<file path="src/rtl/approx_mult_pkg.sv">
// approx_mult_pkg
// Shared definitions for the approximate multiplier pipeline:
//   - mode_e      : per-operand multiplication mode encoding
//   - MAX_PW      : widest product the helper functions handle (W <= 32)
//   - col_mask()  : keeps product columns at or above a truncation depth
//   - sat_add()   : unsigned add that clips at 2^width - 1
package approx_mult_pkg;

    typedef enum logic [1:0] {
        MODE_EXACT = 2'd0,
        MODE_TRUNC = 2'd1,
        MODE_COMP  = 2'd2,
        MODE_RSVD  = 2'd3
    } mode_e;

    localparam int MAX_PW = 64;

    // Bit i is set when column i survives truncation (i >= l).
    function automatic logic [MAX_PW-1:0] col_mask(input int l);
        logic [MAX_PW-1:0] m;
        m = '0;
        for (int i = 0; i < MAX_PW; i++) begin
            m[i] = (i >= l);
        end
        return m;
    endfunction

    // Sum of a and b clipped to the largest value representable in
    // 'width' bits; the 65-bit intermediate keeps the carry visible.
    function automatic logic [63:0] sat_add(input logic [63:0] a,
                                            input logic [63:0] b,
                                            input int          width);
        logic [64:0] s;
        logic [64:0] lim;
        s   = {1'b0, a} + {1'b0, b};
        lim = (65'd1 << width) - 65'd1;
        return (s > lim) ? lim[63:0] : s[63:0];
    endfunction

endpackage

</file>
<file path="src/rtl/approx_mult_pipe_err_monitor.sv">
// approx_err_monitor
// Accumulates error statistics of the selected-mode product against the
// exact product for every result handed to the consumer.
// Ports:
//   clk, rst        : clock, synchronous active-high reset
//   clr             : clear all statistics (wins over a coinciding sample)
//   xfer            : an output transfer happens this cycle
//   z, z_exact      : selected-mode and exact products of that transfer
//   cnt             : number of samples since clear, saturating
//   sum             : sum of absolute errors, saturating
//   max             : largest absolute error seen
module approx_err_monitor
    import approx_mult_pkg::*;
#(
    parameter int PW    = 16,
    parameter int ACC_W = 32
) (
    input  logic             clk,
    input  logic             rst,
    input  logic             clr,
    input  logic             xfer,
    input  logic [PW-1:0]    z,
    input  logic [PW-1:0]    z_exact,
    output logic [ACC_W-1:0] cnt,
    output logic [ACC_W-1:0] sum,
    output logic [PW-1:0]    max
);

    logic [PW-1:0]    abs_err;
    logic [ACC_W-1:0] cnt_next;
    logic [ACC_W-1:0] sum_next;

    // |z_exact - z| without needing the sign bit of a wider difference:
    // both operands are unsigned, so subtracting the smaller from the
    // larger always fits in PW bits.
    always_comb begin
        abs_err  = (z_exact >= z) ? (z_exact - z) : (z - z_exact);
        cnt_next = ACC_W'(sat_add(64'(cnt), 64'd1, ACC_W));
        sum_next = ACC_W'(sat_add(64'(sum), 64'(abs_err), ACC_W));
    end

    // Clear has priority over a sample arriving in the same cycle, so
    // that sample is simply not counted.
    always_ff @(posedge clk) begin
        if (rst || clr) begin
            cnt <= '0;
            sum <= '0;
            max <= '0;
        end else if (xfer) begin
            cnt <= cnt_next;
            sum <= sum_next;
            if (abs_err > max) begin
                max <= abs_err;
            end
        end
    end

endmodule

</file>
<file path="src/rtl/approx_mult_pipe.sv">
// approx_mult_pipe
// Three-stage pipelined unsigned W x W multiplier with a per-operand mode:
// exact, column-truncated (columns below L dropped) or truncated plus a
// 2^(L-1) compensation constant. The exact product is always produced
// alongside, and an error monitor keeps statistics on delivered results.
// Ports:
//   clk, rst               : clock, synchronous active-high reset
//   in_valid/in_ready      : operand handshake
//   x, y, mode             : operands and mode (3 behaves as exact)
//   out_valid/out_ready    : result handshake
//   z, z_exact             : selected-mode product, exact product
//   stat_clr               : clear statistics
//   stat_cnt/sum/max       : delivered count, error sum, max error
module approx_mult_pipe #(
    parameter int W     = 8,
    parameter int L     = 6,
    parameter int ACC_W = 32
) (
    input  logic             clk,
    input  logic             rst,
    input  logic             in_valid,
    output logic             in_ready,
    input  logic [W-1:0]     x,
    input  logic [W-1:0]     y,
    input  logic [1:0]       mode,
    output logic             out_valid,
    input  logic             out_ready,
    output logic [2*W-1:0]   z,
    output logic [2*W-1:0]   z_exact,
    input  logic             stat_clr,
    output logic [ACC_W-1:0] stat_cnt,
    output logic [ACC_W-1:0] stat_sum,
    output logic [2*W-1:0]   stat_max
);

    import approx_mult_pkg::*;

    localparam int PW = 2 * W;
    localparam int H  = W / 2;

    localparam logic [PW-1:0] MASK      = PW'(col_mask(L));
    localparam logic [PW-1:0] COMP_BIAS =
        (L > 0) ? (PW'(1) << ((L > 0) ? (L - 1) : 0)) : '0;

    // Stage registers
    logic          s1_valid;
    logic [W-1:0]  s1_x;
    logic [W-1:0]  s1_y;
    logic [1:0]    s1_mode;

    logic          s2_valid;
    logic [PW-1:0] s2_lo_exact;
    logic [PW-1:0] s2_hi_exact;
    logic [PW-1:0] s2_lo_trunc;
    logic [PW-1:0] s2_hi_trunc;
    logic [1:0]    s2_mode;

    logic          s3_valid;
    logic [PW-1:0] s3_z;
    logic [PW-1:0] s3_z_exact;

    logic adv1;
    logic adv2;
    logic adv3;

    // A stage may load when it is empty or its content moves on. Only
    // adv3 looks at out_ready, so out_valid stays a pure register output.
    assign adv3     = ~s3_valid | out_ready;
    assign adv2     = ~s2_valid | adv3;
    assign adv1     = ~s1_valid | adv2;
    assign in_ready = ~rst & adv1;

    assign out_valid = s3_valid;
    assign z         = s3_z;
    assign z_exact   = s3_z_exact;

    // Stage 1: capture operands and their mode.
    always_ff @(posedge clk) begin
        if (rst) begin
            s1_valid <= 1'b0;
            s1_x     <= '0;
            s1_y     <= '0;
            s1_mode  <= '0;
        end else if (adv1) begin
            s1_valid <= in_valid;
            s1_x     <= x;
            s1_y     <= y;
            s1_mode  <= mode;
        end
    end

    // Partial-product rows: row j is x shifted by j when y[j] is set.
    // The truncated row keeps only columns at or above L.
    logic [PW-1:0] row_exact [W];
    logic [PW-1:0] row_trunc [W];

    for (genvar j = 0; j < W; j++) begin : g_rows
        assign row_exact[j] = s1_y[j] ? (PW'(s1_x) << j) : '0;
        assign row_trunc[j] = row_exact[j] & MASK;
    end

    logic [PW-1:0] lo_exact;
    logic [PW-1:0] hi_exact;
    logic [PW-1:0] lo_trunc;
    logic [PW-1:0] hi_trunc;

    // Split the rows into a lower and an upper half so each stage only
    // carries half of the adder tree.
    always_comb begin
        lo_exact = '0;
        hi_exact = '0;
        lo_trunc = '0;
        hi_trunc = '0;
        for (int j = 0; j < W; j++) begin
            if (j < H) begin
                lo_exact = lo_exact + row_exact[j];
                lo_trunc = lo_trunc + row_trunc[j];
            end else begin
                hi_exact = hi_exact + row_exact[j];
                hi_trunc = hi_trunc + row_trunc[j];
            end
        end
    end

    // Stage 2: half-row partial sums, exact and masked.
    always_ff @(posedge clk) begin
        if (rst) begin
            s2_valid    <= 1'b0;
            s2_lo_exact <= '0;
            s2_hi_exact <= '0;
            s2_lo_trunc <= '0;
            s2_hi_trunc <= '0;
            s2_mode     <= '0;
        end else if (adv2) begin
            s2_valid    <= s1_valid;
            s2_lo_exact <= lo_exact;
            s2_hi_exact <= hi_exact;
            s2_lo_trunc <= lo_trunc;
            s2_hi_trunc <= hi_trunc;
            s2_mode     <= s1_mode;
        end
    end

    logic [PW-1:0] sum_exact;
    logic [PW-1:0] sum_trunc;
    logic [PW-1:0] z_sel;

    // Final adds and mode selection; the reserved encoding falls back
    // to the exact product. The compensated sum wraps modulo 2^PW.
    always_comb begin
        sum_exact = s2_lo_exact + s2_hi_exact;
        sum_trunc = s2_lo_trunc + s2_hi_trunc;
        case (mode_e'(s2_mode))
            MODE_TRUNC: z_sel = sum_trunc;
            MODE_COMP:  z_sel = sum_trunc + COMP_BIAS;
            default:    z_sel = sum_exact;
        endcase
    end

    // Stage 3: output register, held while the consumer stalls.
    always_ff @(posedge clk) begin
        if (rst) begin
            s3_valid   <= 1'b0;
            s3_z       <= '0;
            s3_z_exact <= '0;
        end else if (adv3) begin
            s3_valid   <= s2_valid;
            s3_z       <= z_sel;
            s3_z_exact <= sum_exact;
        end
    end

    approx_err_monitor #(
        .PW    (PW),
        .ACC_W (ACC_W)
    ) u_err_monitor (
        .clk     (clk),
        .rst     (rst),
        .clr     (stat_clr),
        .xfer    (s3_valid & out_ready),
        .z       (s3_z),
        .z_exact (s3_z_exact),
        .cnt     (stat_cnt),
        .sum     (stat_sum),
        .max     (stat_max)
    );

endmodule

</file>
<file path="config.mk">
export PLATFORM = ihp-sg13g2
export DESIGN_NAME = approx_mult_pipe
export DESIGN_NICKNAME = d
export VERILOG_FILES = /design/src/rtl/approx_mult_pkg.sv /design/src/rtl/approx_mult_pipe_err_monitor.sv /design/src/rtl/approx_mult_pipe.sv
export SDC_FILE = /design/constraint.sdc
export NUM_CORES = 1
export LEC_CHECK = 0
export ABC_AREA = 1
export BUFFER_PORTS_ARGS = -buffer_cell sg13g2_buf_2
export CAP_MARGIN = 20
export CORE_ASPECT_RATIO = 0.7
export CORE_MARGIN = 24
export CORE_UTILIZATION = 45
export CTS_CLUSTER_SIZE = 8
export DETAILED_ROUTE_END_ITERATION = 6
export HOLD_SLACK_MARGIN = 0.05
export PLACE_DENSITY = 0.64
export SETUP_SLACK_MARGIN = 0.15
export SYNTH_ARGS = -nofsm -noshare
export SYNTH_HDL_FRONTEND = slang
export SYNTH_SLANG_ARGS = --single-unit
</file>
<file path="constraint.sdc">
create_clock -name clk -period 4.75 [get_ports clk]
set_clock_uncertainty 0.2 [all_clocks]
set_input_delay 1.1875 -clock clk [delete_from_list [all_inputs] [get_ports clk]]
set_output_delay 1.1875 -clock clk [all_outputs]
set_load 0.005 [all_outputs]
</file>
## Word level (Yosys, flattened, before mapping)

Index checks and enable logic that the tools add are counted.

- ROM bits: 0
- Register bits after elaboration: 199
- Bits in latches: 0
- Logic and storage cells: 64
- Output and inout port bits: 114
- Memories kept: 0
- Memory bits (writable): 0
- Input bits: 23

- Mux-type cells: 12
- Reductions and logical operators: 2
- $add $sub $neg: 19
- Equality and inequality tests: 2
- Bitwise operators: 9
- Magnitude comparators: 4
- Divide/modulo/power cells: 0
- Multipliers: 0
- Shift-type cells: 0

Operator list:

| operator | number |
|---|---|
| $gt A33 B32 Y1 const B | 2 |
| $mux W32 | 2 |
| $add A32 B1 Y33 const B | 1 |
| $add A32 B16 Y33 | 1 |
| $add A15 B15 Y16 | 2 |
| $add A16 B16 Y16 | 2 |
| $pmux W16 S2 | 1 |
| $sub A16 B16 Y16 | 2 |
| $add A14 B14 Y15 | 2 |
| $add A12 B13 Y14 | 2 |
| $add A11 B11 Y12 | 2 |
| $add A10 B10 Y11 | 2 |
| $add A8 B9 Y10 | 2 |
| $add A16 B6 Y16 const B | 1 |
| $ge A16 B16 Y1 | 1 |
| $gt A16 B16 Y1 | 1 |
| $mux W16 | 1 |
| $mux W15 | 1 |
| $mux W14 | 1 |
| $mux W13 | 1 |
| $mux W12 | 1 |
| $mux W11 | 1 |
| $mux W10 | 1 |
| $mux W9 | 1 |
| other kinds (8) | 14 |

## Depth between registers and ports, before layout

Gate-level depths: netlist (run 1).

- Depth after elaboration: 5
- Gate-level depth with buffers: 42
- Mapped depth without buffers: 41

## By module

Synthesis (run 1) repeated with hierarchy kept, for this count alone.

- Cell total of the unflattened synthesis: 1,761
- Area total of the unflattened synthesis: 22,699.5 um^2

By module, submodules not included:

| module | seq. area each (um^2) | cells an instance | instances | area an instance (um^2) |
|---|---|---|---|---|
| approx_mult_pipe | 4,556.0 | 854 | 1 | 11,528.5 |
| approx_err_monitor | 3,919.1 | 907 | 1 | 11,171.0 |

## Worst setup path before layout (run 1)

No wires, ideal clock.

- Kind: input to register
- Start point: input out_ready
- End point: register u_err_monitor.cnt[31]
- Library setup time: 126 ps
- Stages: 25
- Required time: 4,424 ps
- Slack: 1,093 ps
- Data arrival time: 3,331 ps
- Path buffers: 1
- Cells stage by stage: nand2_1 -> buf_1 -> inv_2 -> nand2_1 -> nor2_2 -> inv_1 -> nor2_1 -> and2_1 -> nand2_2 -> nor2_2 -> nand4_1 -> nor2_1 -> nand3_1 -> nor2_1 -> nand2_1 -> nor2_1 -> nand3_1 -> nor2_2 -> nand3_1 -> nand3b_1 -> nor3_2 -> nand3_1 -> inv_1 -> nand2_1 -> a21oi_1

RTL lines:

| what | RTL line | source |
|---|---|---|
| start: declaration | approx_mult_pipe.sv:27 | `input logic out_ready,` |
| end signal: assignment | approx_mult_pipe_err_monitor.sv:50 | `cnt <= cnt_next;` |
| end: declaration | approx_mult_pipe_err_monitor.sv:24 | `output logic [ACC_W-1:0] cnt,` |

## Worst setup path after layout (run 1)

- Start point: register s3_z[3], in the netlist z[3]
- End point: register u_err_monitor.sum[9]

- Cells in the longest elaborated chain, start to end: 5
- Elaborated cells between the ends (all ways): 7
- Classes of those cells: add/sub: 3; order compare: 2; mux: 2

Ends and longest elaborated chain:

| what | RTL line | source |
|---|---|---|
| start: declaration | approx_mult_pipe.sv:59 | `logic [PW-1:0] s3_z;` |
| start signal: assignment | approx_mult_pipe.sv:168 | `s3_z <= z_sel;` |
| $sub A16 B16 Y16 / $ge A16 B16 Y1 (equally long branches) | approx_mult_pipe_err_monitor.sv:37 | `abs_err = (z_exact >= z) ? (z_exact - z) : (z - z_exact);` |
| $mux W16 (*) | approx_mult_pipe_err_monitor.sv:37 |  |
| $add A32 B16 Y33 (*) | approx_mult_pkg.sv:35 | `s = {1'b0, a} + {1'b0, b};` |
| $gt A33 B32 Y1 | approx_mult_pkg.sv:37 | `return (s > lim) ? lim[63:0] : s[63:0];` |
| $mux W32 (*) | approx_mult_pkg.sv:37 |  |
| end signal: assignment | approx_mult_pipe_err_monitor.sv:51 | `sum <= sum_next;` |
| end: declaration | approx_mult_pipe_err_monitor.sv:25 | `output logic [ACC_W-1:0] sum,` |

Mark *: on every way between the ends. The rest lies on a longest branch, timed or not.
A chain may end at the register's enable or synchronous reset.

==> results of run 1 <==
worst max-delay path, delay by kind of cell, from the launching register on:
| family | cells | cell delay, ps |
|---|---|---|
| simple gates | 29 | 2130 |
| buf+inv | 6 | 730 |
| compound gates | 3 | 340 |
| flops | 1 | 230 |
| xor+xnor | 1 | 200 |
cells by family (layout without fill, tap and decap cells):
logic type | count (synthesis) | after routing | share of synthesized area [%]
DFF | 173 | 173 | 38.0
AOI/OAI and AO/OA | 441 | 441 | 18.5
buffers and inverters | 349 | 543 | 9.86
other | 1 | 173 | 0.0326
and+or+nand+nor | 612 | 612 | 22.6
xor gates and xnor gates | 169 | 169 | 11.0
path summary, 6_finish.rpt:
| path | end | slack, ps | depth (start not counted) |
|---|---|---|---|
| worst max-delay path | u_err_monitor.sum[9] | 800 | 39 |
| worst min-delay path | s1_x[0] | 90 | 2 |
| worst max register to register | u_err_monitor.sum[9] | 800 | 39 |
| worst min register to register | s1_x[0] | 90 | 2 |
per-layer routing:
metal   track usage [%]  wire length (um)  up-vias
Metal5                0                 0        -
Metal3             16.4             25100      167
Metal1                -                 -     6237
Metal4            0.111               944        0
Metal2             18.1             22600     5181
state kept, by name, indices dropped and copies added, names as in the netlist:
register           cells
out_valid              1
s1_mode                2
s1_valid               1
s1_x                   8
s1_y                   8
s2_hi_exact           12
s2_hi_trunc            8
s2_lo_exact           12
s2_lo_trunc            6
s2_mode                2
s2_valid               1
u_err_monitor.cnt     32
u_err_monitor.max     16
u_err_monitor.sum     32
z                     16
z_exact               16
through the flow:
step / power [uW] / instances
6_report: 4390 / 2111
5_1_grt: 4570 / 2111
3_3_place_gp: 2860 / 2049
4_1_cts: 4390 / 2111
2_1_floorplan: 2680 / 1917
3_5_place_dp: 2870 / 2049
area by class of cell:
cell class	instances	area [sq um]
clock inverters	13	70.8
fillers	2873	22000
inverters	261	1460
repair buffers	220	1840
tie cells	173	1260
clock buffers	49	1500
flip-flops and latches	173	8480
multi-input cells	1222	11600
cells in the final DEF, fill, tap and decap left out, drive strengths merged:
cell	synthesis	final
inv	261	274
a22oi	17	17
or2	1	1
tiehi	1	173
nand4	9	9
nand2	255	255
nand3	40	40
and2	11	11
a21oi	228	228
a221oi	9	9
nand3b	2	2
buf	88	269
dfrbpq	173	173
o21ai	174	174
nor2b	32	32
nor4	12	12
xor2	61	61
a21o	13	13
and3	1	1
nor3	20	20
nor2	195	195
nand2b	34	34
xnor2	108	108
power groups by stage:
stage | combinational (uW) | clock, uW | sequential (uW)
floorplan | 610 | 0 | 2070
global placement | 784 | 0 | 2080
detailed placement | 794 | 0 | 2080
CTS | 801 | 1530 | 2060
global route | 905 | 1600 | 2070
finish | 812 | 1520 | 2060
==> impl_results.md, run 1 <==
* Drt total wl at 48600 um
* H-tree depth at 5
* Switching share of power at 24.4%
* Sequential fraction of design power at 46.9%
* Hold slack at 85.6 ps
* Crit path launch type: flop
* Lkg Pwr at 1.48 uW
* Post-Place Cell Area at 24600 sq um
* Setup CP Type: flop to flop
* Syn. warnings at 1
* Min-Delay Path Class: flop to flop
* ANT cells at 0
* Leading area contributor after synthesis: dfrbpq_1
* Fin. Hold Viols at 0
* ANT nets after route at 0
* Slew @ Worst Pin at 460 ps
* Violated checks: fanout limit
* CP Max Fanout at 8
* Count leader, synth: inv_1
* Post-CTS Hold Buffers at 0
* Final period utilization at 83.2%
* FF+latch count, synth at 173
* Die area at 73600 sq um
* Site Rows at 48
* Slowest-stage cell, CP: dfrbpq_1
* Fin nets at 2123
* Fin crit period at 3950 ps
* Syn Inst Count at 1745
* Clock buffers created by TritonCTS at 49
* GRT overflow at 0
* Max_cap viols at 0
* PD cells at 167 nW/um^2
* Clk Tree Root Cell: buf_8
* Largest net degree at the start of global routing at 17
* Pint at 3320 uW
* Initial core utilization at 46.2%
* Outcome: complete, but fails checks
* Initial antenna violation count at 0
* Setup-failing EPs final at 0
* Synth cell types at 34
* Slew Limit Fails at 0
* Vias in the first global route at 12200
* Clock network fraction of total power at 34.6%
* Seq/Total Area, Yosys at 38.0%
* Worst-path clk slew at 30 ps
* Max-fanout violation count at 1
* Fin util at 54.3%
* I/O pin count at 137
* Clock insertion delay at the later pin of the skew report at 380 ps
* Finished Cell Area at 26200 sq um
* CP peak stage delay at 230 ps
* Clock Sinks at 173
* Top cells by area, synth: dfrbpq_1, a21oi_1, nand2_1
* Peak VDD IR at 6.60 mV
* DRC Markers at 0
* CORE AREA at 48200 sq um
* Crit end category: flop
* PnR worst setup slack at 798 ps
* CP required at 4800 ps
* Initial DRC Count at 412
* Most used cell along the critical path: nand2_2
* Fmax achieved at 0.253 GHz
* GPL Wtd Cong at 0.542
* P_sw at 1070 uW
* Crit path DAT at 4000 ps
* Pre-antenna DRT Iters at 5
* Dpl ws at 787 ps
* Input/output buffers at 136
* Worst Hold Launch: s1_x[0]
* Yosys top cell area share at 38.0%
* RSZ-0062 raised after global routing: false
* Postcts setup bufs at 0
* Vias at 11600
* Taps Inserted at 0
* Setup crit start: z[3]
* Vias/cell at 5.49
* Slew Limit Headroom at 81.7%
* Ys flop type: dfrbpq_1
* Share of post-route cells with drive strength above 1 at 12.6%
* CTS tree: built
* Post-synth top cells: inv_1, a21oi_1, nand2_1
* Chip height at 234 um
* HPWL after DPL at 39700 um
* Avg Inst Size Synth at 12.8 sq um
* Routed wire length per instance at 23.0 um
* First-pass GRT wire length at 76200 um
* Area Growth Syn to Fin at 17.6%
* Gate power share at 18.5%
* Max Buffers Root-to-Sink at 3
* Die Wd at 314 um
* Cell area after synthesis at 22300 sq um
* Post-CTS Resized at 0
* Setup TNS Final at 0 ps
* Total track usage at 8.65%
* RR Startpoint: z[3]
Note: power is estimated with default switching activity, not from simulation.
==> inputs of run 2 (changes only) <==
==> constraint.sdc (replaced) <==
create_clock -name clk -period 3.8 [get_ports clk]
set_clock_uncertainty 0.2 [all_clocks]
set_input_delay 0.95 -clock clk [delete_from_list [all_inputs] [get_ports clk]]
set_output_delay 0.95 -clock clk [all_outputs]
set_load 0.005 [all_outputs]
==> run 2 against run 1 <==
Compared with the run above: the run still ends with fanout limit unresolved; critical endpoint is now u_err_monitor.sum[27]; worst hold slack got worse by 3.5 ps; count of clock-buffer cells in the layout unchanged; via count rose by 1.1%.
==> impl_results.md, run 2 (synthesis results as in run 1) <==
* GR Layer Usage Metal2 at 18.1%
* Slew @ Worst Pin at 320 ps
* DRC Markers at 0
* I/O pin count at 137
* RSZ-0062 raised after global routing: true
* Initial DRC Count at 428
* Metal3 Track Usage GR at 16.6%
* Vias at 11700
* Most used cell along the critical path: nand2_2
* Fin. Hold Viols at 0
* H-tree depth at 5
* Setup crit start: z[2]
* Peak VDD IR at 7.05 mV
* Die Wd at 314 um
* Crit path DAT at 3490 ps
* Largest net degree at the start of global routing at 17
* Max Buffers Root-to-Sink at 3
* Slowest-stage cell, CP: xnor2_1
* PD cells at 209 nW/um^2
* RR Startpoint: z[2]
* Busiest grt layer: Metal2
* Drt total wl at 49300 um
* Slew Limit Headroom at 87.2%
* Sequential fraction of design power at 46.3%
* Dpl ws at -41.9 ps
* Setup TNS Final at 0 ps
* Input/output buffers at 136
* Setup-failing EPs final at 0
* Taps Inserted at 0
* Vias/cell at 5.44
* Clk Tree Root Cell: buf_8
* Clock insertion delay at the later pin of the skew report at 380 ps
* Top flop regs: u_err_monitor.cnt (32), u_err_monitor.sum (32)
* Slew Limit Fails at 0
* Gate power share at 19.5%
* GPL Wtd Cong at 0.534
* Fmax achieved at 0.291 GHz
* Site Rows at 48
* Setup CP Type: flop to flop
* Switching share of power at 24.6%
* Clock Sinks at 173
* First-pass GRT wire length at 76100 um
* P_sw at 1370 uW
* CTS tree: built
* Final period utilization at 90.6%
* Pint at 4190 uW
* Crit path launch type: flop
* Fin util at 55.2%
* Initial core utilization at 46.2%
* HPWL after DPL at 40200 um
* Commonest non-fill, non-tap cell in the layout: inv_1
* PnR worst setup slack at 359 ps
* Routed wire length per instance at 22.9 um
* Worst Hold Launch: s1_x[6]
* CORE AREA at 48200 sq um
* ANT nets after route at 0
* CP peak stage delay at 200 ps
* Vias in the first global route at 12100
* Area Growth Syn to Fin at 19.5%
* Min-Delay Path Class: flop to flop
* Die area at 73600 sq um
* Fin crit period at 3440 ps
* Fin nets at 2164
* GRT overflow at 0
* Clock network fraction of total power at 34.2%
* ANT cells at 0
* Max-fanout violation count at 1
* CP required at 3850 ps
* Lkg Pwr at 1.45 uW
* Outcome: complete, but fails checks
* Metal4 Use GR at 0%
* Chip height at 234 um
* Initial antenna violation count at 0
* Most frequent cells in the layout: inv_1, a21oi_1, nand2_1
* Pre-antenna DRT Iters at 4
* Worst-path clk slew at 30 ps
* Share of post-route cells with drive strength above 1 at 14.0%
* Clock buffers created by TritonCTS at 49
* Crit end category: flop
* Register-to-register setup slack at 360 ps
* Total track usage at 8.68%
* Violated checks: fanout limit
* CP Max Fanout at 4
* Max_cap viols at 0
-- run 2: layer usage --
layer	wire length (um)	vias up
Metal1	-	6318
Metal2	23100	5240
Metal3	25500	151
Metal4	739	0
Metal5	0	-
-- run 2: timing repair --
action	4_1_cts	5_1_grt
pin swaps	4	14
hold buffers	0	0
gates resized for setup	0	34
setup endpoints to repair	30	49
setup buffers	8	26
cloned	0	0
-- run 2: final cells by class --
type,instances,area (sq um)
Clock buffer,49,1500
Clock inverter,13,70.8
Fill cell,2893,21600
Inverter,261,1460
Multi-Input combinational cell,1222,11700
Sequential cell,173,8490
Tie cell,173,1260
Timing Repair Buffer,261,2180
-- run 2: power groups by stage --
stage	clock, uW	combinational (uW)	sequential (uW)
5_1_grt	2000	1210	2580
2_1_floorplan	0	762	2580
3_5_place_dp	0	999	2600
3_3_place_gp	0	990	2600
4_1_cts	1920	1020	2580
6_report	1900	1090	2580
-- run 2: path summary, 6_finish.rpt --
kind	endpoint	depth (start not counted)
max	u_err_monitor.sum[27]	37
min	s1_x[6]	2
max reg2reg	u_err_monitor.sum[27]	37
min reg2reg	s1_x[6]	2
-- run 2: critical path, delay by kind of cell (launching register included) --
family | cells | cell delay, ps
and+or+nand+nor | 31 | 2320
AOI/OAI and AO/OA | 2 | 110
buffers and inverters | 3 | 270
DFF | 1 | 190
xor gates and xnor gates | 1 | 200
-- run 2: through the flow --
| step | instances | instance area (sq um) | total power, uW | hold WS, ps |
|---|---|---|---|---|
| after global placement | 2056 | 24700 | 3580 | 76.0 |
| after detailed placement | 2056 | 24700 | 3600 | 77.8 |
| after floorplan | 1917 | 23500 | 3350 | 67.5 |
| after global routing | 2152 | 26600 | 5790 | 97.7 |
| after CTS | 2126 | 26300 | 5520 | 87.4 |
| final | 2152 | 26600 | 5560 | 82.1 |
==> inputs of run 3 (changes only) <==
--- a/config.mk
+++ b/config.mk
@@ -5,16 +5,14 @@
 export SDC_FILE = /design/constraint.sdc
 export NUM_CORES = 1
 export LEC_CHECK = 0
-export ABC_AREA = 1
 export BUFFER_PORTS_ARGS = -buffer_cell sg13g2_buf_2
 export CAP_MARGIN = 20
-export CORE_ASPECT_RATIO = 0.7
 export CORE_MARGIN = 24
 export CORE_UTILIZATION = 45
 export CTS_CLUSTER_SIZE = 8
 export DETAILED_ROUTE_END_ITERATION = 6
 export HOLD_SLACK_MARGIN = 0.05
-export PLACE_DENSITY = 0.64
+export PLACE_DENSITY = 0.63
 export SETUP_SLACK_MARGIN = 0.15
 export SYNTH_ARGS = -nofsm -noshare
 export SYNTH_HDL_FRONTEND = slang
==> run 3 against run 2 <==
Compared with the run above: the run still ends with fanout limit unresolved; utilization decreased by 2.4 points; synthesized area increased by 15%; first-iteration DRC count up 110%; largest power group unchanged; setup slack got worse by 96 ps; synthesized cell count grew 13%; sequential power barely moved; largest cell class unchanged; sequential cell count unchanged; worst hold slack improved by 9.7 ps; critical path type unchanged; critical path depth is 16 lower; total power grew 6.3%.
==> impl_results.md, run 3 <==
* Largest net degree at the start of global routing at 17
* Pint at 4400 uW
* Post-synthesis compound-gate area fraction at 16.7%
* Post-CTS Hold Buffers at 0
* P_sw at 1520 uW
* Vias in the first global route at 13400
* Seq/Total Area, Yosys at 33.0%
* Max_cap viols at 0
* CORE AREA at 55900 sq um
* Gate power share at 24.3%
* GPL Wtd Cong at 0.555
* Crit path launch type: flop
* CP Max Fanout at 8
* Hold depth at 2
* Commonest non-fill, non-tap cell in the layout: nand2_1
* Most used cell along the critical path: o21ai_1
* Crit path DAT at 3600 ps
* Clock network fraction of total power at 32.1%
* Peak VDD IR at 3.89 mV
* Final period utilization at 93.1%
* Syn. warnings at 1
* Violated checks: fanout limit
* Crit end category: flop
* Clock buffers created by TritonCTS at 49
* Slew Limit Fails at 0
* Initial DRC Count at 897
* CP required at 3860 ps
* Clock insertion delay at the later pin of the skew report at 380 ps
* CTS tree: built
* Lkg Pwr at 1.77 uW
* Vias at 14100
* Finished Layout Cells at 2343
* Simple logic cell fraction of the synthesized area at 29.3%
* Top flop regs: u_err_monitor.cnt (32), u_err_monitor.sum (32)
* Die area at 82200 sq um
* Fin crit period at 3540 ps
* ANT nets after route at 0
* Cell area after synthesis at 25700 sq um
* Fmax achieved at 0.283 GHz
* CP peak stage delay at 240 ps
* Clk Tree Root Cell: buf_8
* Leading area contributor after synthesis: dfrbpq_1
* Synth cell types at 40
* Site Rows at 62
* Syn Inst Count at 1973
* DRT Metal2 WL at 31300 um
* Slew @ Worst Pin at 366 ps
* Max-fanout violation count at 1
* Initial antenna violation count at 0
* Largest family of logic cells by synthesized area: simple AND/OR/NAND/NOR gates
* Setup crit start: z[2]
* Mux share of post-synthesis cell area at 0.714%
* Switching share of power at 25.7%
* FF+latch count, synth at 173
* Slowest-stage cell, CP: or4_1
* Worst setup path endpoint: u_err_monitor.sum[28]
* Ys flop type: dfrbpq_1
* Most frequent cells in the layout: nand2_1, nor2_1, buf_1
* Path depth of the worst reg2reg path at 21
* Taps Inserted at 0
* Fill cells at 3365
* Setup CP Type: flop to flop
* Sequential fraction of design power at 43.7%
* RR Startpoint: z[2]
* Die Wd at 287 um
* Min-Delay Path Class: flop to flop
* I/O pin count at 137
* DP Cell Count at 2211
* DRC Markers at 0
* Setup TNS Final at 0 ps
* Fin nets at 2355
* Outcome: complete, but fails checks
* Yosys top cell area share at 33.0%
* H-tree depth at 5
* Vias/cell at 6.02
* Fin util at 52.9%
* First-pass GRT wire length at 87700 um
* Dpl ws at -64.3 ps
* Total track usage at 9.00%
* PnR worst setup slack at 263 ps
* Clock Sinks at 173
* Slew Limit Headroom at 85.4%
* Drt total wl at 58100 um
* Worst-path clk slew at 30 ps
* Finished Cell Area at 29600 sq um
* Critical path cell sequence: xor2_1 > nor2_2 > a221oi_1 > o21ai_1 > o21ai_1 > buf_8 > and2_1 > o21ai_1 > or4_1 > nor4_2 > a21o_2 > a22oi_1 > and4_1 > nor4_2 > o21ai_1 > a221oi_1 > buf_2 > buf_8 > nand4_1 > mux2_1 > and2_1
* Setup-failing EPs final at 0
* Routed wire length per instance at 24.8 um
* RSZ-0062 raised after global routing: true
* Initial core utilization at 45.9%
* Pre-antenna DRT Iters at 4
* Register-to-register setup slack at 260 ps
* Post-Place Cell Area at 27200 sq um
* Top cells by area, synth: dfrbpq_1, xnor2_1, a21oi_1
* Post-synth top cells: nand2_1, nor2_1, a21oi_1
* Max Buffers Root-to-Sink at 3
* HPWL after DPL at 46500 um
* Metal4 wire length at 2850 um
* Area Growth Syn to Fin at 15.2%
* GRT overflow at 0
* Metal3 WL at 24000 um
* Avg Inst Size Synth at 13.0 sq um
* Fin. Hold Viols at 0
* ANT cells at 0
* Chip height at 287 um
* Worst R2R End: u_err_monitor.sum[28]
* Count leader, synth: nand2_1
* XOR/XNOR share of the synthesized area at 10.4%
* Input/output buffers at 136
* PD cells at 200 nW/um^2
* Share of post-route cells with drive strength above 1 at 11.6%
[run 3: cell types whose count changed after synthesis, sizes merged, moves of 28 or more]
cell	delta
inv	-185
buf	+136
nor3	+60
and2	+50
or2	+35
a21oi	-32
o21ai	-32
nor2b	+28
[run 3: layer usage]
metal / up-vias / share of wire, % / GRT usage, %
Metal3: 435 / 41 / 13.6
Metal2: 6458 / 54 / 23.1
Metal1: 7207 / - / -
Metal4: 2 / 4.9 / 0.235
Metal5: - / 0.021 / 0
[run 3: worst min path at each step]
stage                 end  slack (ps)        from
4_1_cts        s2_mode[0]         100  s1_mode[0]
2_1_floorplan  s1_mode[0]          70  s1_mode[0]
5_1_grt        s1_mode[0]         110  s1_mode[0]
3_5_place_dp   s2_mode[0]          90  s1_mode[0]
3_3_place_gp   s1_mode[0]          90  s1_mode[0]
6_report       s1_mode[0]          90  s1_mode[0]
[run 3: through the flow]
step | hold WS (ps) | power (uW)
after floorplan | 72.9 | 3660
after global placement | 87.9 | 3850
after detailed placement | 90.4 | 3860
after CTS | 98.6 | 5790
after global routing | 112 | 6160
final | 91.8 | 5920
[run 3: final cells by class]
cell class                      count  area (sq um)  share of cell area, %
Clock inverter                     13          70.8                  0.239
Timing Repair Buffer              360          3080                   10.4
Tie cell                          173          1260                   4.25
Inverter                           76           415                   1.41
Multi-Input combinational cell   1499         14700                   49.8
Sequential cell                   173          8500                   28.8
Clock buffer                       49          1500                   5.09
[run 3: critical path: cells and delay by family (launching register included)]
family	cells	cell delay [ps]
and+or+nand+nor	8	1130
muxes	1	160
AOI/OAI and AO/OA	8	1220
buffers and inverters	3	360
xor gates and xnor gates	1	170
DFF	1	190
[run 3: power groups by stage]
stage | Clock [uW] | Sequential, uW | Combinational [uW]
after floorplan | 0 | 2570 | 1080
after global routing | 2010 | 2590 | 1560
after CTS | 1920 | 2580 | 1290
after detailed placement | 0 | 2600 | 1260
after global placement | 0 | 2600 | 1240
final | 1900 | 2580 | 1440
[run 3: cell families (layout without fill, tap and decap cells)]
family | count (synthesis) | after routing
buffers and inverters | 300 | 498
flip-flops | 173 | 173
AND/OR/NAND/NOR | 876 | 876
XOR/XNOR | 183 | 183
other | 1 | 173
multiplexers | 10 | 10
AO/OA/AOI/OAI | 430 | 430
[run 3: what timing repair did]
item,4_1_cts,5_1_grt
gates resized for setup,11,45
cloned,0,0
pin swaps,16,45
endpoints found under the setup margin,34,48
setup buffers,21,49
